--- config.mk ---
export PLATFORM = asap7
export DESIGN_NAME = instr_encoder
export DESIGN_NICKNAME = d
export VERILOG_FILES = /design/src/rtl/riscv_pkg.sv /design/src/rtl/instr_field_pack.sv /design/src/rtl/instr_encoder.sv
export SDC_FILE = /design/constraint.sdc
export NUM_CORES = 1
export LEC_CHECK = 0
export BUFFER_PORTS_ARGS = -buffer_cell BUFx2_ASAP7_75t_R
export CAP_MARGIN = 10
export CORE_AREA = 1 1 10.3 12.3
export CORNER = WC
export CTS_CLUSTER_DIAMETER = 25
export CTS_CLUSTER_SIZE = 16
export DETAILED_ROUTE_END_ITERATION = 10
export DIE_AREA = 0 0 11.3 13.3
export GPL_ROUTABILITY_DRIVEN = 0
export GPL_TIMING_DRIVEN = 0
export HOLD_SLACK_MARGIN = 15.0
export PLACE_DENSITY = 0.67
export SLEW_MARGIN = 10
export SYNTH_ARGS = -nofsm -noshare
export SYNTH_HDL_FRONTEND = slang
export SYNTH_SLANG_ARGS = --single-unit
--- constraint.sdc ---
# times in ps, capacitances in fF
create_clock -name clk -period 560 [get_ports clk]
set_input_delay 0 -clock clk [delete_from_list [all_inputs] [get_ports clk]]
set_output_delay 0 -clock clk [all_outputs]
set_load 0.5 [all_outputs]
--- src/rtl/riscv_pkg.sv ---
// riscv_pkg: shared RV32I encoding definitions for the micro-op encoder.
//   op_e        : micro-op selector carried on in_op
//   OPC_*       : major opcodes used by the supported ops
//   F3_*        : funct3 values
//   IMM_*_MIN/MAX : signed immediate ranges accepted by the encoder
//   branch_f3() : op_e -> funct3 for the six conditional branches
package riscv_pkg;

   typedef enum logic [2:0] {
      OP_ADD  = 3'd0,
      OP_ADDI = 3'd1,
      OP_BEQ  = 3'd2,
      OP_BNE  = 3'd3,
      OP_BLT  = 3'd4,
      OP_BGE  = 3'd5,
      OP_BLTU = 3'd6,
      OP_BGEU = 3'd7
   } op_e;

   localparam logic [6:0] OPC_OP     = 7'b0110011;
   localparam logic [6:0] OPC_OPIMM  = 7'b0010011;
   localparam logic [6:0] OPC_BRANCH = 7'b1100011;

   localparam logic [2:0] F3_ADD  = 3'b000;
   localparam logic [2:0] F3_BEQ  = 3'b000;
   localparam logic [2:0] F3_BNE  = 3'b001;
   localparam logic [2:0] F3_BLT  = 3'b100;
   localparam logic [2:0] F3_BGE  = 3'b101;
   localparam logic [2:0] F3_BLTU = 3'b110;
   localparam logic [2:0] F3_BGEU = 3'b111;

   localparam int IMM_I_MIN = -2048;
   localparam int IMM_I_MAX = 2047;
   localparam int IMM_B_MIN = -4096;
   localparam int IMM_B_MAX = 4094;

   function automatic logic [2:0] branch_f3(input op_e op);
      logic [2:0] f3;
      f3 = F3_BEQ;
      case (op)
         OP_BNE:  f3 = F3_BNE;
         OP_BLT:  f3 = F3_BLT;
         OP_BGE:  f3 = F3_BGE;
         OP_BLTU: f3 = F3_BLTU;
         OP_BGEU: f3 = F3_BGEU;
         default: f3 = F3_BEQ;
      endcase
      return f3;
   endfunction

endpackage

--- src/rtl/instr_field_pack.sv ---
// instr_field_pack: combinational RV32I field packer.
//   op      in  op_e   micro-op
//   rd      in  5      destination register (ADD/ADDI)
//   rs1     in  5      source register 1
//   rs2     in  5      source register 2 (ADD/branches)
//   imm     in  32     signed immediate / byte branch offset
//   instr   out 32     encoded instruction word
//   imm_ok  out 1      immediate fits the op's encodable range
module instr_field_pack
   import riscv_pkg::*;
(
   input  op_e         op,
   input  logic [4:0]  rd,
   input  logic [4:0]  rs1,
   input  logic [4:0]  rs2,
   input  logic [31:0] imm,
   output logic [31:0] instr,
   output logic        imm_ok
);

   logic signed [31:0] imm_s;
   assign imm_s = imm;

   always_comb begin
      instr  = '0;
      imm_ok = 1'b1;
      case (op)
         OP_ADD: begin
            instr = {7'b0, rs2, rs1, F3_ADD, rd, OPC_OP};
         end
         OP_ADDI: begin
            instr  = {imm[11:0], rs1, F3_ADD, rd, OPC_OPIMM};
            imm_ok = (imm_s >= IMM_I_MIN) && (imm_s <= IMM_I_MAX);
         end
         default: begin
            // B-type scatters the halfword offset; bit 0 is implied zero.
            instr  = {imm[12], imm[10:5], rs2, rs1, branch_f3(op),
                      imm[4:1], imm[11], OPC_BRANCH};
            imm_ok = (imm_s >= IMM_B_MIN) && (imm_s <= IMM_B_MAX) && !imm[0];
         end
      endcase
   end

endmodule

--- src/rtl/instr_encoder.sv ---
// instr_encoder: encodes ADD/ADDI/Bxx micro-ops into RV32I words and streams
// them with sequential word addresses toward instruction memory.
//   clk, rst              clock, synchronous active-high reset
//   in_valid/in_ready     micro-op handshake
//   in_op/in_rd/in_rs1/in_rs2/in_imm   micro-op fields
//   out_valid/out_ready   encoded-word handshake
//   out_instr/out_addr    encoded word and its word address
//   count                 words emitted since reset (saturates at capacity)
//   full                  count reached 2**ADDR_W
//   err_imm/err_op        sticky range error and op of the latest rejection
//   err_clr               clears err_imm (a same-cycle rejection wins)
module instr_encoder
   import riscv_pkg::*;
#(
   parameter int unsigned ADDR_W    = 8,
   parameter int unsigned BASE_ADDR = 0
) (
   input  logic              clk,
   input  logic              rst,
   input  logic              in_valid,
   output logic              in_ready,
   input  logic [2:0]        in_op,
   input  logic [4:0]        in_rd,
   input  logic [4:0]        in_rs1,
   input  logic [4:0]        in_rs2,
   input  logic [31:0]       in_imm,
   output logic              out_valid,
   input  logic              out_ready,
   output logic [31:0]       out_instr,
   output logic [ADDR_W-1:0] out_addr,
   output logic [ADDR_W:0]   count,
   output logic              full,
   output logic              err_imm,
   output logic [2:0]        err_op,
   input  logic              err_clr
);

   localparam logic [ADDR_W:0]   CAPACITY = {1'b1, {ADDR_W{1'b0}}};
   localparam logic [ADDR_W-1:0] BASE     = ADDR_W'(BASE_ADDR);

   logic [31:0]     packed_instr;
   logic            imm_ok;
   logic            accept;
   logic            out_fire;
   logic [ADDR_W:0] count_next;

   instr_field_pack u_pack (
      .op     (op_e'(in_op)),
      .rd     (in_rd),
      .rs1    (in_rs1),
      .rs2    (in_rs2),
      .imm    (in_imm),
      .instr  (packed_instr),
      .imm_ok (imm_ok)
   );

   assign full       = (count == CAPACITY);
   assign in_ready   = !full && (!out_valid || out_ready);
   assign accept     = in_valid && in_ready;
   assign out_fire   = out_valid && out_ready;
   assign count_next = full ? count : count + 1'b1;

   always_ff @(posedge clk) begin
      if (rst) begin
         out_valid <= 1'b0;
         out_instr <= '0;
         out_addr  <= BASE;
         count     <= '0;
         err_imm   <= 1'b0;
         err_op    <= '0;
      end else begin
         // out_addr always points at the next slot once the held word leaves,
         // so a same-cycle accept loads the correct address without a bubble.
         if (out_fire) begin
            count    <= count_next;
            out_addr <= BASE + count_next[ADDR_W-1:0];
         end

         if (accept && imm_ok) begin
            out_valid <= 1'b1;
            out_instr <= packed_instr;
         end else if (out_fire) begin
            out_valid <= 1'b0;
         end

         if (accept && !imm_ok) begin
            err_imm <= 1'b1;
            err_op  <= in_op;
         end else if (err_clr) begin
            err_imm <= 1'b0;
         end
      end
   end

endmodule

--- asap7_excerpts/config.mk ---
# Excerpt of asap7/config.mk
# A value set with ?= is a default, which the design's own settings replace.
export DONT_USE_CELLS          = *x1p*_ASAP7* *xp*_ASAP7*
export DONT_USE_CELLS          += SDF* ICG*
export IO_PLACER_H             ?= M4
export IO_PLACER_V             ?= M5
export MIN_ROUTING_LAYER       ?= M2
export MIN_CLK_ROUTING_LAYER   ?= M4
export MAX_ROUTING_LAYER       ?= M7
--- asap7_excerpts/tech.lef ---
# Excerpt of asap7/lef/asap7_tech_1x_201209.lef
LAYER M2
  TYPE ROUTING ;
  DIRECTION HORIZONTAL ;
  WIDTH 0.018 ;
  PITCH 0.045 0.036 ;
END M2
LAYER M3
  TYPE ROUTING ;
  DIRECTION VERTICAL ;
  PITCH 0.036 ;
  WIDTH 0.018 ;
END M3
LAYER M4
  TYPE ROUTING ;
  DIRECTION HORIZONTAL ;
  PITCH 0.048 ;
  WIDTH 0.024 ;
END M4
LAYER M5
  TYPE ROUTING ;
  DIRECTION VERTICAL ;
  PITCH 0.048 ;
  WIDTH 0.024 ;
END M5
LAYER M6
  TYPE ROUTING ;
  DIRECTION HORIZONTAL ;
  PITCH 0.064 ;
  WIDTH 0.032 ;
END M6
LAYER M7
  TYPE ROUTING ;
  DIRECTION VERTICAL ;
  PITCH 0.064 ;
  WIDTH 0.032 ;
  TYPE ROUTING ;
  DIRECTION VERTICAL ;
END M7
# Excerpt of asap7/lef/asap7sc7p5t_28_R_1x_220121a.lef
SITE asap7sc7p5t
  CLASS CORE ;
  SIZE 0.054 BY 0.270 ;
END asap7sc7p5t
--- asap7_excerpts/setRC.tcl ---
# Excerpt of asap7/setRC.tcl
# kohm/um and fF/um, for estimates until the routed wires are extracted.
set_layer_rc -layer M2 -resistance 4.62311E-02 -capacitance 1.84542E-01
set_layer_rc -layer M3 -resistance 3.63251E-02 -capacitance 1.53955E-01
set_layer_rc -layer M4 -resistance 2.03083E-02 -capacitance 1.89434E-01
set_layer_rc -layer M5 -resistance 1.93005E-02 -capacitance 1.71593E-01
set_layer_rc -layer M6 -resistance 1.18619E-02 -capacitance 1.76146E-01
set_layer_rc -layer M7 -resistance 1.25311E-02 -capacitance 1.47030E-01
set_wire_rc -signal -resistance 3.23151E-02 -capacitance 1.73323E-01
set_wire_rc -clock -resistance 5.13971E-02 -capacitance 1.44549E-01
--- asap7_excerpts/cells.lib ---
/* An excerpt, not the whole library; the values are those that the flow read. It holds, for a
   selection of cell families, the type with the most instances after synthesis of the first run. It
   also covers part of the worst setup path after synthesis of the first run. Some of that path's
   arcs have their delay table, with only the index points near the path's slews and loads. Of an
   arc's conditions, only those that set its delay on the path are kept. The other tables are
   samples, cut to their first index points. All files have the units and conditions of the first.
   Everything else is left out. */
/* asap7/lib/NLDM/asap7sc7p5t_AO_RVT_SS_nldm_211120.lib.gz */
library (asap7sc7p5t_AO_RVT_SS_nldm_211120) {
  delay_model : table_lookup;
  capacitive_load_unit (1,ff);
  leakage_power_unit : "1pW";
  time_unit : "1ps";
  voltage_unit : "1V";
  input_threshold_pct_fall : 50;
  input_threshold_pct_rise : 50;
  nom_temperature : 100;
  nom_voltage : 0.63;
  output_threshold_pct_fall : 50;
  output_threshold_pct_rise : 50;
  slew_lower_threshold_pct_fall : 10;
  slew_lower_threshold_pct_rise : 10;
  slew_upper_threshold_pct_fall : 90;
  slew_upper_threshold_pct_rise : 90;
  operating_conditions (PVT_0P63V_100C) {
    process : 1;
    temperature : 100;
    voltage : 0.63;
  }
  power_lut_template (power_template_7x7_x1) {
    variable_1 : input_transition_time;
    variable_2 : total_output_net_capacitance;
  }
  cell (AO21x1_ASAP7_75t_R) {
    area : 0.08748;
    leakage_power () {
      value : 1595.57;
    }
    pin (Y) {
      direction : output;
      function : "(A1 * A2) + (B)";
      internal_power () {
        related_pin : "B";
        when : "(!A1 * !A2)";
        rise_power (power_template_7x7_x1) {
          index_1 ("5, 10");
          index_2 ("0.72, 1.44");
          values ( \
            "0.0825674, 0.085276", \
            "0.0801757, 0.0829891" \
          );
        }
      }
    }
    pin (A1) {
      direction : input;
      capacitance : 0.514506;
    }
    pin (A2) {
      direction : input;
      capacitance : 0.528252;
    }
    pin (B) {
      direction : input;
      capacitance : 0.529141;
    }
  }
}
/* asap7/lib/NLDM/asap7sc7p5t_INVBUF_RVT_SS_nldm_220122.lib.gz */
library (asap7sc7p5t_INVBUF_RVT_SS_nldm_211120) {
  lu_table_template (delay_template_7x7_x1) {
    variable_1 : input_net_transition;
    variable_2 : total_output_net_capacitance;
  }
  cell (BUFx2_ASAP7_75t_R) {
    area : 0.0729;
    leakage_power () {
      value : 1885.9;
    }
    pin (Y) {
      direction : output;
      function : "A";
    }
    pin (A) {
      direction : input;
      capacitance : 0.5065;
    }
  }
  cell (BUFx6f_ASAP7_75t_R) {
    area : 0.1458;
    pin (Y) {
      direction : output;
      function : "A";
      timing () {
        related_pin : "A";
        timing_sense : positive_unate;
        timing_type : combinational;
        cell_rise (delay_template_7x7_x1) {
          index_1 ("10, 20, 40, 80");
          index_2 ("2.88, 5.76, 11.52");
          values ( \
            "22.4354, 26.2877, 32.9521", \
            "26.0903, 29.8465, 36.5101", \
            "32.6793, 36.4116, 43.1712", \
            "41.9632, 45.89, 52.7456" \
          );
        }
      }
    }
    pin (A) {
      direction : input;
      capacitance : 1.11924;
    }
  }
  cell (INVx1_ASAP7_75t_R) {
    area : 0.04374;
    leakage_power () {
      value : 707.158;
    }
    pin (Y) {
      direction : output;
      function : "!A";
    }
    pin (A) {
      direction : input;
      capacitance : 0.578766;
    }
  }
}
/* asap7/lib/NLDM/asap7sc7p5t_OA_RVT_SS_nldm_211120.lib.gz */
library (asap7sc7p5t_OA_RVT_SS_nldm_211120) {
  lu_table_template (delay_template_7x7_x1) {
    variable_1 : input_net_transition;
    variable_2 : total_output_net_capacitance;
  }
  cell (OA21x2_ASAP7_75t_R) {
    area : 0.10206;
    pin (Y) {
      direction : output;
      function : "(A1 * B) + (A2 * B)";
      timing () {
        related_pin : "B";
        timing_sense : positive_unate;
        timing_type : combinational;
        when : "(A1 * !A2)";
        cell_fall (delay_template_7x7_x1) {
          index_1 ("20, 40, 80");
          index_2 ("2.88, 5.76, 11.52");
          values ( \
            "34.8714, 42.6134, 56.975", \
            "41.8519, 49.6834, 63.9772", \
            "52.336, 60.3197, 74.8555" \
          );
        }
      }
    }
    pin (A1) {
      direction : input;
      capacitance : 0.513005;
    }
    pin (A2) {
      direction : input;
      capacitance : 0.542924;
    }
    pin (B) {
      direction : input;
      capacitance : 0.531608;
    }
  }
}
/* asap7/lib/NLDM/asap7sc7p5t_SEQ_RVT_SS_nldm_220123.lib */
library (asap7sc7p5t_SEQ_RVT_SS_nldm_220123) {
  lu_table_template (delay_template_7x7) {
    variable_1 : input_net_transition;
    variable_2 : total_output_net_capacitance;
  }
  power_lut_template (passive_power_template_7x1) {
    variable_1 : input_transition_time;
  }
  cell (DFFHQNx1_ASAP7_75t_R) {
    area : 0.2916;
    leakage_power () {
      value : 3148.24;
    }
    pin (QN) {
      direction : output;
      function : "IQN";
      timing () {
        related_pin : "CLK";
        timing_sense : non_unate;
        timing_type : rising_edge;
        cell_rise (delay_template_7x7) {
          index_1 ("5, 10");
          index_2 ("1.44, 2.88, 5.76");
          values ( \
            "76.5347, 89.0468, 110.158", \
            "78.3365, 90.8545, 111.962" \
          );
        }
      }
    }
    pin (CLK) {
      direction : input;
      capacitance : 0.446638;
      internal_power () {
        when : "(!D * !QN)";
        fall_power (passive_power_template_7x1) {
          index_1 ("5, 10, 20");
          values ( \
            "0.451302, 0.449199, 0.445102" \
          );
        }
      }
    }
    pin (D) {
      direction : input;
      capacitance : 0.524726;
    }
    ff (IQN,IQNN) {
      clocked_on : "CLK";
      next_state : "!D";
    }
  }
}
/* asap7/lib/NLDM/asap7sc7p5t_SIMPLE_RVT_SS_nldm_211120.lib.gz */
library (asap7sc7p5t_SIMPLE_RVT_SS_nldm_211120) {
  lu_table_template (delay_template_7x7_x1) {
    variable_1 : input_net_transition;
    variable_2 : total_output_net_capacitance;
  }
  cell (NAND2x2_ASAP7_75t_R) {
    area : 0.1458;
    pin (Y) {
      direction : output;
      function : "(!A) + (!B)";
      timing () {
        related_pin : "B";
        timing_sense : negative_unate;
        timing_type : combinational;
        cell_rise (delay_template_7x7_x1) {
          index_1 ("20, 40, 80");
          index_2 ("2.88, 5.76, 11.52");
          values ( \
            "22.496, 32.0957, 50.7864", \
            "29.5775, 39.4848, 58.0699", \
            "39.5017, 52.8463, 73.075" \
          );
        }
      }
    }
    pin (A) {
      direction : input;
      capacitance : 1.79122;
    }
    pin (B) {
      direction : input;
      capacitance : 1.91095;
    }
  }
  cell (NOR3x1_ASAP7_75t_R) {
    area : 0.16038;
    pin (Y) {
      direction : output;
      function : "(!A * !B * !C)";
      timing () {
        related_pin : "B";
        timing_sense : negative_unate;
        timing_type : combinational;
        cell_fall (delay_template_7x7_x1) {
          index_1 ("10, 20");
          index_2 ("0.72, 1.44");
          values ( \
            "15.9995, 19.7316", \
            "19.6017, 23.2629" \
          );
        }
      }
    }
    pin (A) {
      direction : input;
      capacitance : 1.23665;
    }
    pin (B) {
      direction : input;
      capacitance : 1.19875;
    }
    pin (C) {
      direction : input;
      capacitance : 1.15363;
    }
  }
}
# Word-level counts from Yosys, hierarchy flattened
# Index checks and enable logic that the tools add are counted.
# W data, S select, Z words.
[word_totals]
regBits = 46
latch_bits = 0
mem_bits_rw = 0
romBits = 0
input_bits = 55
out_inout_bits = 56
wordCells = 43
memories = 0
[classes]
addsub = 1
n_mul = 0
n_div = 0
order_cmp = 4
n_eq_ne = 7
shift = 0
mux = 7
n_bitwise = 1
reduce_logical = 17
[ops]
columns = ["op", "n"]
rows = [
  ["$pmux W32 S2", 1],
  ["$ge A32 B12 Y1 const B", 1],
  ["$ge A32 B13 Y1 const B", 1],
  ["$le A32 B12 Y1 const B", 1],
  ["$le A32 B13 Y1 const B", 1],
  ["$pmux W3 S5", 1],
  ["$eq A3 B3 Y1 const B", 4],
  ["$add A9 B1 Y9 const B", 1],
  ["$eq A9 B9 Y1 const B", 1],
  ["$logic_and A1 B1 Y1", 8],
  ["$logic_not A1 Y1", 4],
  ["$mux W1", 4],
  ["$reduce_bool A2 Y1", 2],
  ["$eq A3 B1 Y1 const B", 1],
  ["$eq A3 B2 Y1 const B", 1],
  ["$logic_not A3 Y1", 1],
  ["$pmux W1 S2", 1],
  ["$reduce_and A2 Y1", 1],
  ["$logic_or A1 B1 Y1", 1],
  ["$not A1 Y1", 1],
]

# Depth between registers and ports, before layout
# Gate-level depths: netlist of the first run.
[logic_depth]
ltp_word = 7
mapped_depth = 9
depth_no_buf = 6

# Hierarchy
# A second synthesis of the first run with hierarchy kept.
[hier_totals]
hier_cells = 374
area_unflattened_um2 = 40.984
[modules_own_cells]
columns = ["module", "n_inst", "cells_each", "area_per_inst_um2"]
rows = [
  ["instr_encoder", 1, 304, 34.686],
  ["instr_field_pack", 1, 70, 6.299],
]

# Worst setup path after synthesis of the first run
# OpenSTA, ideal clock, no wires.
[synth_path]
kind = "register -> register"
from = "register count[3]"
to = "register out_instr[5]"
arrival_time_ps = 419.7
required_ps = 533.1
slack_ps = 113.5
path_stages_with_launch = 10
path_cell_list = "DFFHQNx1 AND3x1 AND4x1 BUFx6f NOR3x1 OA21x2 NAND2x2 BUFx6f OA211x2 BUFx6f"
[synth_between]
elab_chain_len = 5
[synth_lines]
columns = ["element", "line_no", "source"]
rows = [
  ["start, declared", "instr_encoder.sv:31", "output logic [ADDR_W:0] count,"],
  ["start signal, assigned", "instr_encoder.sv:75", "count <= count_next;"],
  ["$eq A9 B9 Y1", "instr_encoder.sv:57", "assign full = (count == CAPACITY);"],
  ["via full", "instr_encoder.sv:32", "output logic full,"],
  ["$logic_not A1 Y1", "instr_encoder.sv:58", "assign in_ready = !full && (!out_valid || out_ready);"],
  ["$logic_and A1 B1 Y1", "instr_encoder.sv:58", ""],
  ["$logic_and A1 B1 Y1", "instr_encoder.sv:59", "assign accept = in_valid && in_ready;"],
  ["$logic_and A1 B1 Y1", "instr_encoder.sv:79", "if (accept && imm_ok) begin"],
  ["end signal, assigned", "instr_encoder.sv:81", "out_instr <= packed_instr;"],
  ["end, declared", "instr_encoder.sv:29", "output logic [31:0] out_instr,"],
]
# The timed path passes the listed nets, and every way through them passes these cells.
# A chain may end at the register's enable or synchronous reset.

# Final worst setup path of the first run
[layout_path]
from = "register count[3]"
to = "register out_instr[28]"
[layout_between]
elab_chain_len = 5
[layout_lines]
columns = ["element", "line_no"]
rows = [
  ["$eq A9 B9 Y1", "instr_encoder.sv:57"],
  ["$logic_not A1 Y1", "instr_encoder.sv:58"],
  ["$logic_and A1 B1 Y1", "instr_encoder.sv:58"],
  ["$logic_and A1 B1 Y1", "instr_encoder.sv:59"],
  ["$logic_and A1 B1 Y1", "instr_encoder.sv:79"],
]
# Every way passes these cells.

# The excerpt's cells in the synthesized netlist of the first run
[synth_cells_by_type]
columns = ["cell_type", "n", "area_um2"]
rows = [
  ["INVx1", 49, 2.143],
  ["DFFHQNx1", 43, 12.539],
  ["AO21x1", 28, 2.449],
  ["BUFx2", 19, 1.385],
  ["BUFx6f", 17, 2.479],
  ["OA21x2", 5, 0.510],
  ["NOR3x1", 2, 0.321],
  ["NAND2x2", 1, 0.146],
  ["types not in the excerpt (21)", 126, 13.239],
  ["total", 290, 35.211],
]

# Slew, load and delay along the worst setup path after synthesis of the first run
# OpenSTA, ideal clock, no wires.
[synth_launch]
kind = "register -> register"
launch_clock_arrival_ps = 0.0
[synth_arcs]
columns = ["cell_type", "pins", "edge_in_out", "input_transition_ps", "output_load_fF", "cell_delay_ps", "out_arrival_ps"]
rows = [
  ["DFFHQNx1", "CLK -> QN", "rise -> rise", 0.0, 3.62, 92.7, 92.7],
  ["AND3x1", "A -> Y", "rise -> rise", 68.7, 0.53, 47.1, 139.8],
  ["AND4x1", "D -> Y", "rise -> rise", 19.0, 1.12, 49.9, 189.6],
  ["BUFx6f", "A -> Y", "rise -> rise", 29.3, 3.58, 30.1, 219.7],
  ["NOR3x1", "B -> Y", "rise -> fall", 15.3, 1.07, 19.7, 239.4],
  ["OA21x2", "B -> Y", "fall -> fall", 34.2, 4.73, 44.9, 284.3],
  ["NAND2x2", "B -> Y", "fall -> rise", 33.9, 4.44, 32.7, 317.0],
  ["BUFx6f", "A -> Y", "rise -> rise", 46.5, 6.22, 38.5, 355.5],
  ["OA211x2", "A2 -> Y", "rise -> rise", 21.9, 1.12, 40.7, 396.2],
  ["BUFx6f", "A -> Y", "rise -> rise", 21.4, 0.52, 23.5, 419.7],
]
[synth_path_end]
arrival_time_ps = 419.7
required_ps = 533.1
slack_ps = 113.5

==> results.txt, run 1 <==
Worst-path clk slew = 40 ps
Setup Fix Bufs, Post-CTS = 0
Nets = 527
H-tree depth = 2
Simple-gate share of the synthesized area = 0.243
Async S/R FF share, synth = 0
Worst EP required = 625 ps
Min-delay worst type = in2reg
Wirelength per Cell = 1.59 µm
Drt pass-1 iters = 3
Top cells by area, synth = DFFHQNx1 (36%), BUFx6f (7.0%), AO21x1 (7.0%)
DP Area = 45.4 µm²
Max Fclk = 2050 MHz
Post-synth top area share = 0.356
Mapped cell area = 35.2 µm²
Vias = 3118
Total Power = 0.000157 W
Standard-cell rows = 41
Dpl ws = 77.6 ps
M2 wire length = 307 µm
P_leak = 759 nW
Number of synthesized register bits = 43
Clock Path Buffers = 2
Tightest Pin Transition = 103 ps
Final worst slack = 71.5 ps
Number of routed nets with antenna violations = 0
Clk_skew = 5.15 ps
Maxcap violations = 0
Adder-Cell Fraction of Synth Area = 0
Syn Inst Count = 290
Detailed placement HPWL = 677 µm
Final setup viols = 0
Compound-Gate Fraction of Synth Area = 0.203
Hold Buf Count CTS = 65
Skew-Pair Late Insertion Delay = 83 ps
Initial Util = 0.344
Critical Path Start Type = flop
Period utilisation layout = 0.872
Final min period = 489 ps
Largest net degree at the start of global routing = 15
Peak supply drop = 1.44 mV
First-pass GRT wire length = 1400 µm
RSZ-0062 raised after global routing = no
Main combinational cell family by area after synthesis = simple AND/OR/NAND/NOR gates
Ports = 111
Synthesis warning total = 1
GRT Overall Usage = 0.0723
Kind of critical path = reg2reg
Root Buffer = BUFx4
Drt via density = 5.62
Area of the die = 150 µm²
Die Wd = 11.3 µm
Final hold vios = 0
Most frequent cells in the layout = BUFx2 (193), INVx1 (49), DFFHQNx1 (43)
Vias in the first global route = 3089
Routed wl M3 = 431 µm
TritonCTS clock tree = done
XOR/XNOR Fraction of Synth Area = 0.0137
Post-CTS Resized = 0
Most common flop cell mapped by yosys = DFFHQNx1
Cell variety after synth = 29
Routed WL = 880 µm
Critical path capture point type = flop
Syn Area/Cell = 0.121 µm²
Run status = complete, no violations
Synth area leader = DFFHQNx1
Rel. slew slack = 0.680
Setup_tns = 0 ps
Worst path arrival time = 553 ps
Worst-path fanout max = 10
CORE AREA = 102 µm²
DRC violations left = 0
Area growth from synthesis to layout = 45.5%
Port bufs = 106
PwrDens = 3070 nW/µm²
Die H = 13.3 µm
Share of cells above drive strength 1 = 0.535
Antenna Cells = 0
CTS Buf Count = 5
Most common cell after layout, fill and taps aside = BUFx2
Final Max Slew Viols = 0
DR iter-0 viols = 55
Design Area, Final = 51.2 µm²
Num Clock Sinks = 43
GRT overflow = 0
M4 wire length = 91 µm
Post-synthesis sequential area ratio = 0.356
per-layer routing:
metal	track usage	part of all wire
M7	0	0
M6	0	0
M5	0.0329	0.055
M4	0.0328	0.10
M3	0.146	0.49
M2	0.143	0.35
kinds of logic after synthesis:
kind of cell              count (synthesis)
buffers and inverters                    90
and+or+nand+nor                          89
AOI/OAI and AO/OA                        64
DFF                                      43
xor gates and xnor gates                  3
other                                     1
power breakdown:
group	total (W)	internal, W	leakage, nW	switching [W]
clock network	0.0000450	0.0000200	15.3	0.0000249
registers	0.0000766	0.0000750	112	0.00000146
logic	0.0000355	0.0000204	632	0.0000145
synth_stat cells (4+ instances only):
cell type / n
BUFx2: 19
NAND2x1: 15
BUFx6f: 17
OR4x1: 6
OA21x2: 5
NOR2x1: 12
DFFHQNx1: 43
AND3x1: 16
AOI211x1: 10
BUFx3: 4
OA211x2: 13
AND4x1: 18
AO21x1: 28
INVx1: 49
OR3x1: 6
AOI21x1: 5
AND2x2: 4
metrics by stage:
stage               std cells  utilization  hold WS [ps]
floorplan                 291            -          15.8
detailed placement        479        0.444          51.1
CTS                       552        0.499          15.3
global placement          479        0.444          51.7
finish                    555        0.501          18.0
global route              555        0.501          17.2
cell type report:
type	count	area (µm²)
Buffer	40	4.21
Clock buffer	6	0.714
Clock inverter	2	0.175
Fill cell	537	51.0
Inverter	50	2.20
Multi-Input combinational cell	156	16.2
Sequential cell	43	12.5
Tap cell	82	2.39
Tie cell	2	0.0875
Timing Repair Buffer	174	12.7
critical path: stages (launching register included):
cell      delay [ps]
DFFHQNx1         110
AND3x1            51
AND4x1            51
BUFx6f            31
NOR3x1            24
OA21x2            49
NAND2x2           39
BUFx3             52
AO21x1            34
BUFx2             27
registers in the layout, summed over array words and instances, names as in the netlist:
signal     flops
count          9
err_imm        1
out_valid      1
err_op         3
out_instr     29
worst paths after layout:
kind	from	to	slack [ps]	depth (start not counted)
worst max-delay path	count[3]	out_instr[28]	71	9
worst min-delay path	out_ready	count[0]	18	6
worst max register to register	count[3]	out_instr[28]	71	9
worst min register to register	out_instr[1]	out_instr[1]	79	1
(Power assumes the default switching activity.)
==> run 2: changes to the inputs <==
Settings changed: ABC_AREA set to 1, CORE_AREA 1 1 10.3 12.3 to 1 1 11.3 13.6, DIE_AREA 0 0 11.3 13.3 to 0 0 12.3 14.6, PLACE_DENSITY 0.67 to 0.65.
==> run 2 against run 1 <==
  * Count of clock-buffer cells in the layout unchanged
  * Sequential cell count unchanged
  * Critical path depth is 1 higher
  * Hold slack better by 5.1 ps
  * Core utilization decreased by 2.1 points
  * Critical path type unchanged
  * Largest power group unchanged
==> results.txt, run 2 <==
Period utilisation layout = 0.895
Reg-to-reg endpoint = err_op[1]
Min-delay worst type = in2reg
Power share of the sequential group = 0.456
Most frequent cell after synthesis = INVx1
Uppermost routed layer = M5
Syn Inst Count = 364
First-pass GRT wire length = 1690 µm
M4 wire length = 74 µm
Top cells by area, synth = DFFHQNx1 (29%), AOI21x1 (9.6%), NAND3x1 (8.8%)
HP Start = in_imm[0]
Hold Path Sink = out_instr[13]
Final Max Slew Viols = 0
M2 wire length = 330 µm
DR iter-0 viols = 57
Switching power of the nets = 0.0000488 W
Initial Util = 0.343
Peak supply drop = 1.33 mV
Top Registers = out_instr x29, count x9, err_op x3
Drt via density = 5.61
Maxcap violations = 0
Syn Area/Cell = 0.120 µm²
Post-synth top area share = 0.287
Final min period = 501 ps
Sw Share = 0.297
Hold Path Depth = 7
Final instance count without filler cells = 656
Placed Instances = 564
Design Area, Final = 61.2 µm²
Slowest stage cell, crit path = DFFHQNx1
Synth area leader = DFFHQNx1
Most common flop cell mapped by yosys = DFFHQNx1
Run status = complete, no violations
Async S/R FF share, synth = 0
Max reg flops = 29
Power Internal = 0.000114 W
DP Area = 54.2 µm²
Most frequent cells in the layout = BUFx2 (212), INVx1 (59), DFFHQNx1 (43)
CP cell instances = AND4x1, NAND2x2, OAI21x1, NOR2x2, INVx6, AOI21x1, INVx4, NOR2x2, BUFx2, NOR2x2
Rel. slew slack = 0.664
Clk pwr share = 0.276
Dominant cell type by count on the critical path = NOR2x2
Wirelength per Cell = 1.53 µm
Ports = 111
Clock Path Buffers = 2
Num Clock Sinks = 43
Final setup viols = 0
Area growth from synthesis to layout = 40.2%
Worst-path fanout max = 10
Tightest Pin Transition = 108 ps
CP max stage delay = 111 ps
Die H = 14.6 µm
Worst-path clk slew = 42 ps
Antenna Cells = 0
Detailed placement HPWL = 812 µm
R2R setup slack = 59 ps
PwrDens = 2680 nW/µm²
DRC violations left = 0
Kind of critical path = reg2reg
Port bufs = 107
Area of the multi-input gates = 25.5 µm²
Number of routed nets with antenna violations = 0
Worst EP required = 627 ps
Post-synthesis sequential area ratio = 0.287
Worst path arrival time = 568 ps
Largest net degree at the start of global routing = 15
Setup_tns = 0 ps
FF-to-FF Start = count[7]
CORE AREA = 127 µm²
Vias in the first global route = 3810
Max Fclk = 2000 MHz
Share of cells above drive strength 1 = 0.495
Vias = 3681
Synth cell count leaders = INVx1 (59), DFFHQNx1 (43), AOI21x1 (36)
P_leak = 782 nW
Die Wd = 12.3 µm
Skew-Pair Late Insertion Delay = 85 ps
Combinational Power Share = 0.269
Most common cell after layout, fill and taps aside = BUFx2
Critical Path Start Type = flop
Synthesis warning total = 1
GRT overflow = 0
Reg2reg path depth = 10
Critical path capture point type = flop
Post-CTS Resized = 0
H-tree depth = 2
Area of the die = 180 µm²
Standard-cell rows = 46
Buf/Inv on CP = 3
TritonCTS clock tree = done
Register area = 12.5 µm²
Register name with the most flops = out_instr
Fillers = 705
Root Buffer = BUFx4
Dpl ws = 86.8 ps
Cell variety after synth = 31
Final hold vios = 0
Nets = 618
GRT Overall Usage = 0.0723
CTS Buf Count = 5
Clk_skew = 5.64 ps
Routed wl M3 = 535 µm
RSZ-0062 raised after global routing = no
Final worst slack = 58.9 ps
Routed WL = 1000 µm
Number of synthesized register bits = 43
Mapped cell area = 43.7 µm²
Drt pass-1 iters = 4
CP delay by family, top = simple AND/OR/NAND/NOR gates
Total Power = 0.000164 W
[run 2: final cells by class]
type | instances | area share
Tie cell | 2 | 0.00143
Clock buffer | 6 | 0.0117
Timing Repair Buffer | 191 | 0.227
Buffer | 28 | 0.0422
Inverter | 65 | 0.0498
Clock inverter | 2 | 0.00286
Multi-Input combinational cell | 227 | 0.416
Sequential cell | 43 | 0.205
Tap cell | 92 | 0.0438
[run 2: repair_timing]
action | CTS | global route
hold endpoints to repair | 38 | 0
setup buffers | 0 | 0
hold buffers | 84 | 0
[run 2: kinds of logic (layout without fill, tap and decap cells)]
group                     Yosys count  after routing  share of synthesized area
and+or+nand+nor                   129            129                      0.333
AOI/OAI and AO/OA                  97             97                      0.246
buffers and inverters              93            292                      0.129
DFF                                43             43                      0.287
other                               1              2                    0.00100
xor gates and xnor gates            1              1                    0.00367
[run 2: per-stage QoR]
step / hold slack [ps] / utilization
global route: 20.7 / 0.480
floorplan: 10.8 / -
finish: 23.1 / 0.480
CTS: 21.1 / 0.480
global placement: 46.3 / 0.425
detailed placement: 48.4 / 0.425
[run 2: power groups by stage]
stage / registers [W] / clock network [W] / logic [W]
after floorplan: 0.0000777 / 0 / 0.0000246
after global placement: 0.0000778 / 0 / 0.0000364
after detailed placement: 0.0000778 / 0 / 0.0000367
after CTS: 0.0000748 / 0.0000461 / 0.0000442
after global routing: 0.0000748 / 0.0000484 / 0.0000463
final: 0.0000748 / 0.0000452 / 0.0000441
[run 2: per-layer routing]
metal  global-route usage  up-vias
M1                      -     1543
M2                  0.130     1886
M7                      0        -
M6                      0        0
M3                  0.160      181
M5                 0.0351        0
M4                 0.0239       71
[run 2: worst max-delay path by stage]
stage                   from   endpoint  slack [ps]  depth (start not counted)
floorplan           count[7]  err_op[0]         132                          9
global placement    count[7]  err_op[0]          92                          9
detailed placement  count[7]  err_op[0]          87                          9
CTS                 count[7]  err_op[2]          59                         10
global route        count[7]  err_op[1]          39                         10
finish              count[7]  err_op[1]          59                         10
[run 2: worst min-delay path: stages]
cell and delay, ps:
BUFx2 19, BUFx2 27, BUFx2 26, AOI21x1 13, AND4x1 23, INVx1 12, AOI21x1 14
==> run 3: changes to the inputs <==
Clock period 560 ps to 470 ps, I/O delays scaled along.
==> run 3 against run 2 <==
  * Via count is 0.46% higher
  * First-iteration DRC count is 14% lower
  * Clock skew about the same
  * Register-to-register slack worse by 38 ps
  * Sequential share of layout area shrank 0.097 points
  * Global-route usage barely moved
  * Power up 19%
  * Critical path depth unchanged
  * Wire length rose by 0.80%
  * Non-clock buffer count increased by 3
  * Largest power group unchanged
==> results.txt, run 3 (same netlist as run 2, synthesis figures left out) <==
Run status = complete, no violations
Critical Path Start Type = flop
HP Start = in_valid
Nets = 621
Crit path from = count[0]
Final worst slack = 20.4 ps
PwrDens = 3180 nW/µm²
Share of cells above drive strength 1 = 0.497
DR iter-0 viols = 49
Register name with the most flops = out_instr
Register area = 12.5 µm²
Vias in the first global route = 3820
Area of the multi-input gates = 25.5 µm²
Top Registers = out_instr x29, count x9, err_op x3
Sw Share = 0.297
Initial Util = 0.343
Dpl ws = -3.18 ps
Clock Path Buffers = 2
Tightest Pin Transition = 108 ps
TritonCTS clock tree = done
Root Buffer = BUFx4
Min-delay worst type = in2reg
GRT overflow = 0
CP delay by family, top = simple AND/OR/NAND/NOR gates
P_leak = 786 nW
Detailed placement HPWL = 812 µm
Largest net degree at the start of global routing = 15
Hold slack final = 21.1 ps
Dominant cell type by count on the critical path = BUFx2
Drt pass-1 iters = 4
Die Wd = 12.3 µm
Final min period = 450 ps
M2 wire length = 330 µm
Maxcap violations = 0
DP Area = 54.2 µm²
Final hold vios = 0
Post-CTS Resized = 0
Worst EP required = 557 ps
Power share of the sequential group = 0.455
GRT Overall Usage = 0.0727
Drt via density = 5.61
Clk_skew = 5.63 ps
Most common cell after layout, fill and taps aside = BUFx2
Worst-path fanout max = 6
Port bufs = 107
Combinational Power Share = 0.270
Buf/Inv on CP = 4
Ports = 111
Max reg flops = 29
Worst path arrival time = 536 ps
Antenna Cells = 0
Total Power = 0.000196 W
CTS Buf Count = 5
Skew-Pair Late Insertion Delay = 85 ps
Slowest stage cell, crit path = DFFHQNx1
First-pass GRT wire length = 1700 µm
Design Area, Final = 61.5 µm²
Routed wl M3 = 540 µm
Area of the die = 180 µm²
Standard-cell rows = 46
Area growth from synthesis to layout = 40.8%
Max Fclk = 2220 MHz
Setup_tns = 0 ps
Most frequent cells in the layout = BUFx2 (214), INVx1 (59), DFFHQNx1 (43)
DRC violations left = 0
Peak supply drop = 1.59 mV
CORE AREA = 127 µm²
FF-to-FF Start = count[0]
Vias = 3698
H-tree depth = 2
RSZ-0062 raised after global routing = no
Power Internal = 0.000137 W
Worst-path clk slew = 42 ps
Critical path capture point type = flop
CP max stage delay = 99 ps
Die H = 14.6 µm
Rel. slew slack = 0.663
Number of routed nets with antenna violations = 0
CP cell instances = AND4x1, NAND2x2, OAI21x1, NOR2x2, BUFx6f, BUFx2, NAND3x1, BUFx2, AOI21x1, BUFx2
Switching power of the nets = 0.0000581 W
Num Clock Sinks = 43
Period utilisation layout = 0.957
Kind of critical path = reg2reg
Wirelength per Cell = 1.54 µm
Clk pwr share = 0.275
Fillers = 709
Final Max Slew Viols = 0
M4 wire length = 76 µm
Final setup viols = 0
Routed WL = 1010 µm
==> run 3: changes by cell type in the layout (fill, tap and decap cells not counted), sizes merged <==
cell / previous run / this run
BUF: 225 / 228
==> run 3: per-stage QoR <==
stage / utilization / std cells
3_5_place_dp: 0.425 / 564
3_3_place_gp: 0.425 / 564
6_report: 0.483 / 659
4_1_cts: 0.481 / 656
5_1_grt: 0.483 / 659
2_1_floorplan: - / 365
==> run 3: timing repair <==
| action | CTS | global route |
|---|---|---|
| pin swaps | 1 | 0 |
| hold buffers | 82 | 0 |
| setup endpoints to repair | 3 | 11 |
| setup buffers | 2 | 3 |
| hold endpoints to repair | 38 | 0 |
==> run 3: layout make-up <==
| class | count | area share |
|---|---|---|
| Clock inverter | 2 | 0.00284 |
| Timing Repair Buffer | 194 | 0.231 |
| Sequential cell | 43 | 0.204 |
| Multi-Input combinational cell | 227 | 0.414 |
| Buffer | 28 | 0.0420 |
| Tie cell | 2 | 0.00142 |
| Clock buffer | 6 | 0.0116 |
| Inverter | 65 | 0.0495 |
| Tap cell | 92 | 0.0436 |
==> run 3: layer usage <==
layer / share of wire / global-route usage
M2: 0.33 / 0.130
M3: 0.53 / 0.162
M4: 0.075 / 0.0242
M5: 0.064 / 0.0342
M6: 0 / 0
M7: 0 / 0
==> run 3: power by group through the flow <==
stage | logic, W | clock network [W] | registers, W
after floorplan | 0.0000292 | 0 | 0.0000926
after global placement | 0.0000433 | 0 | 0.0000927
after detailed placement | 0.0000437 | 0 | 0.0000927
after CTS | 0.0000528 | 0.0000549 | 0.0000891
after global routing | 0.0000554 | 0.0000576 | 0.0000891
final | 0.0000527 | 0.0000538 | 0.0000891
==> run 3: path summary, 6_finish.rpt <==
kind / to / slack (ps) / cells after the start
max: out_instr[15] / 20 / 10
min: out_instr[20] / 21 / 7
max reg2reg: out_instr[15] / 20 / 10
min reg2reg: out_instr[1] / 80 / 1
==> run 3: worst register-to-register path, stage delays in order (launching register included) <==
cell      delay, ps
DFFHQNx1         99
AND4x1           63
NAND2x2          23
OAI21x1          32
NOR2x2           37
BUFx6f           36
BUFx2            46
NAND3x1          35
BUFx2            33
AOI21x1          13
BUFx2            34
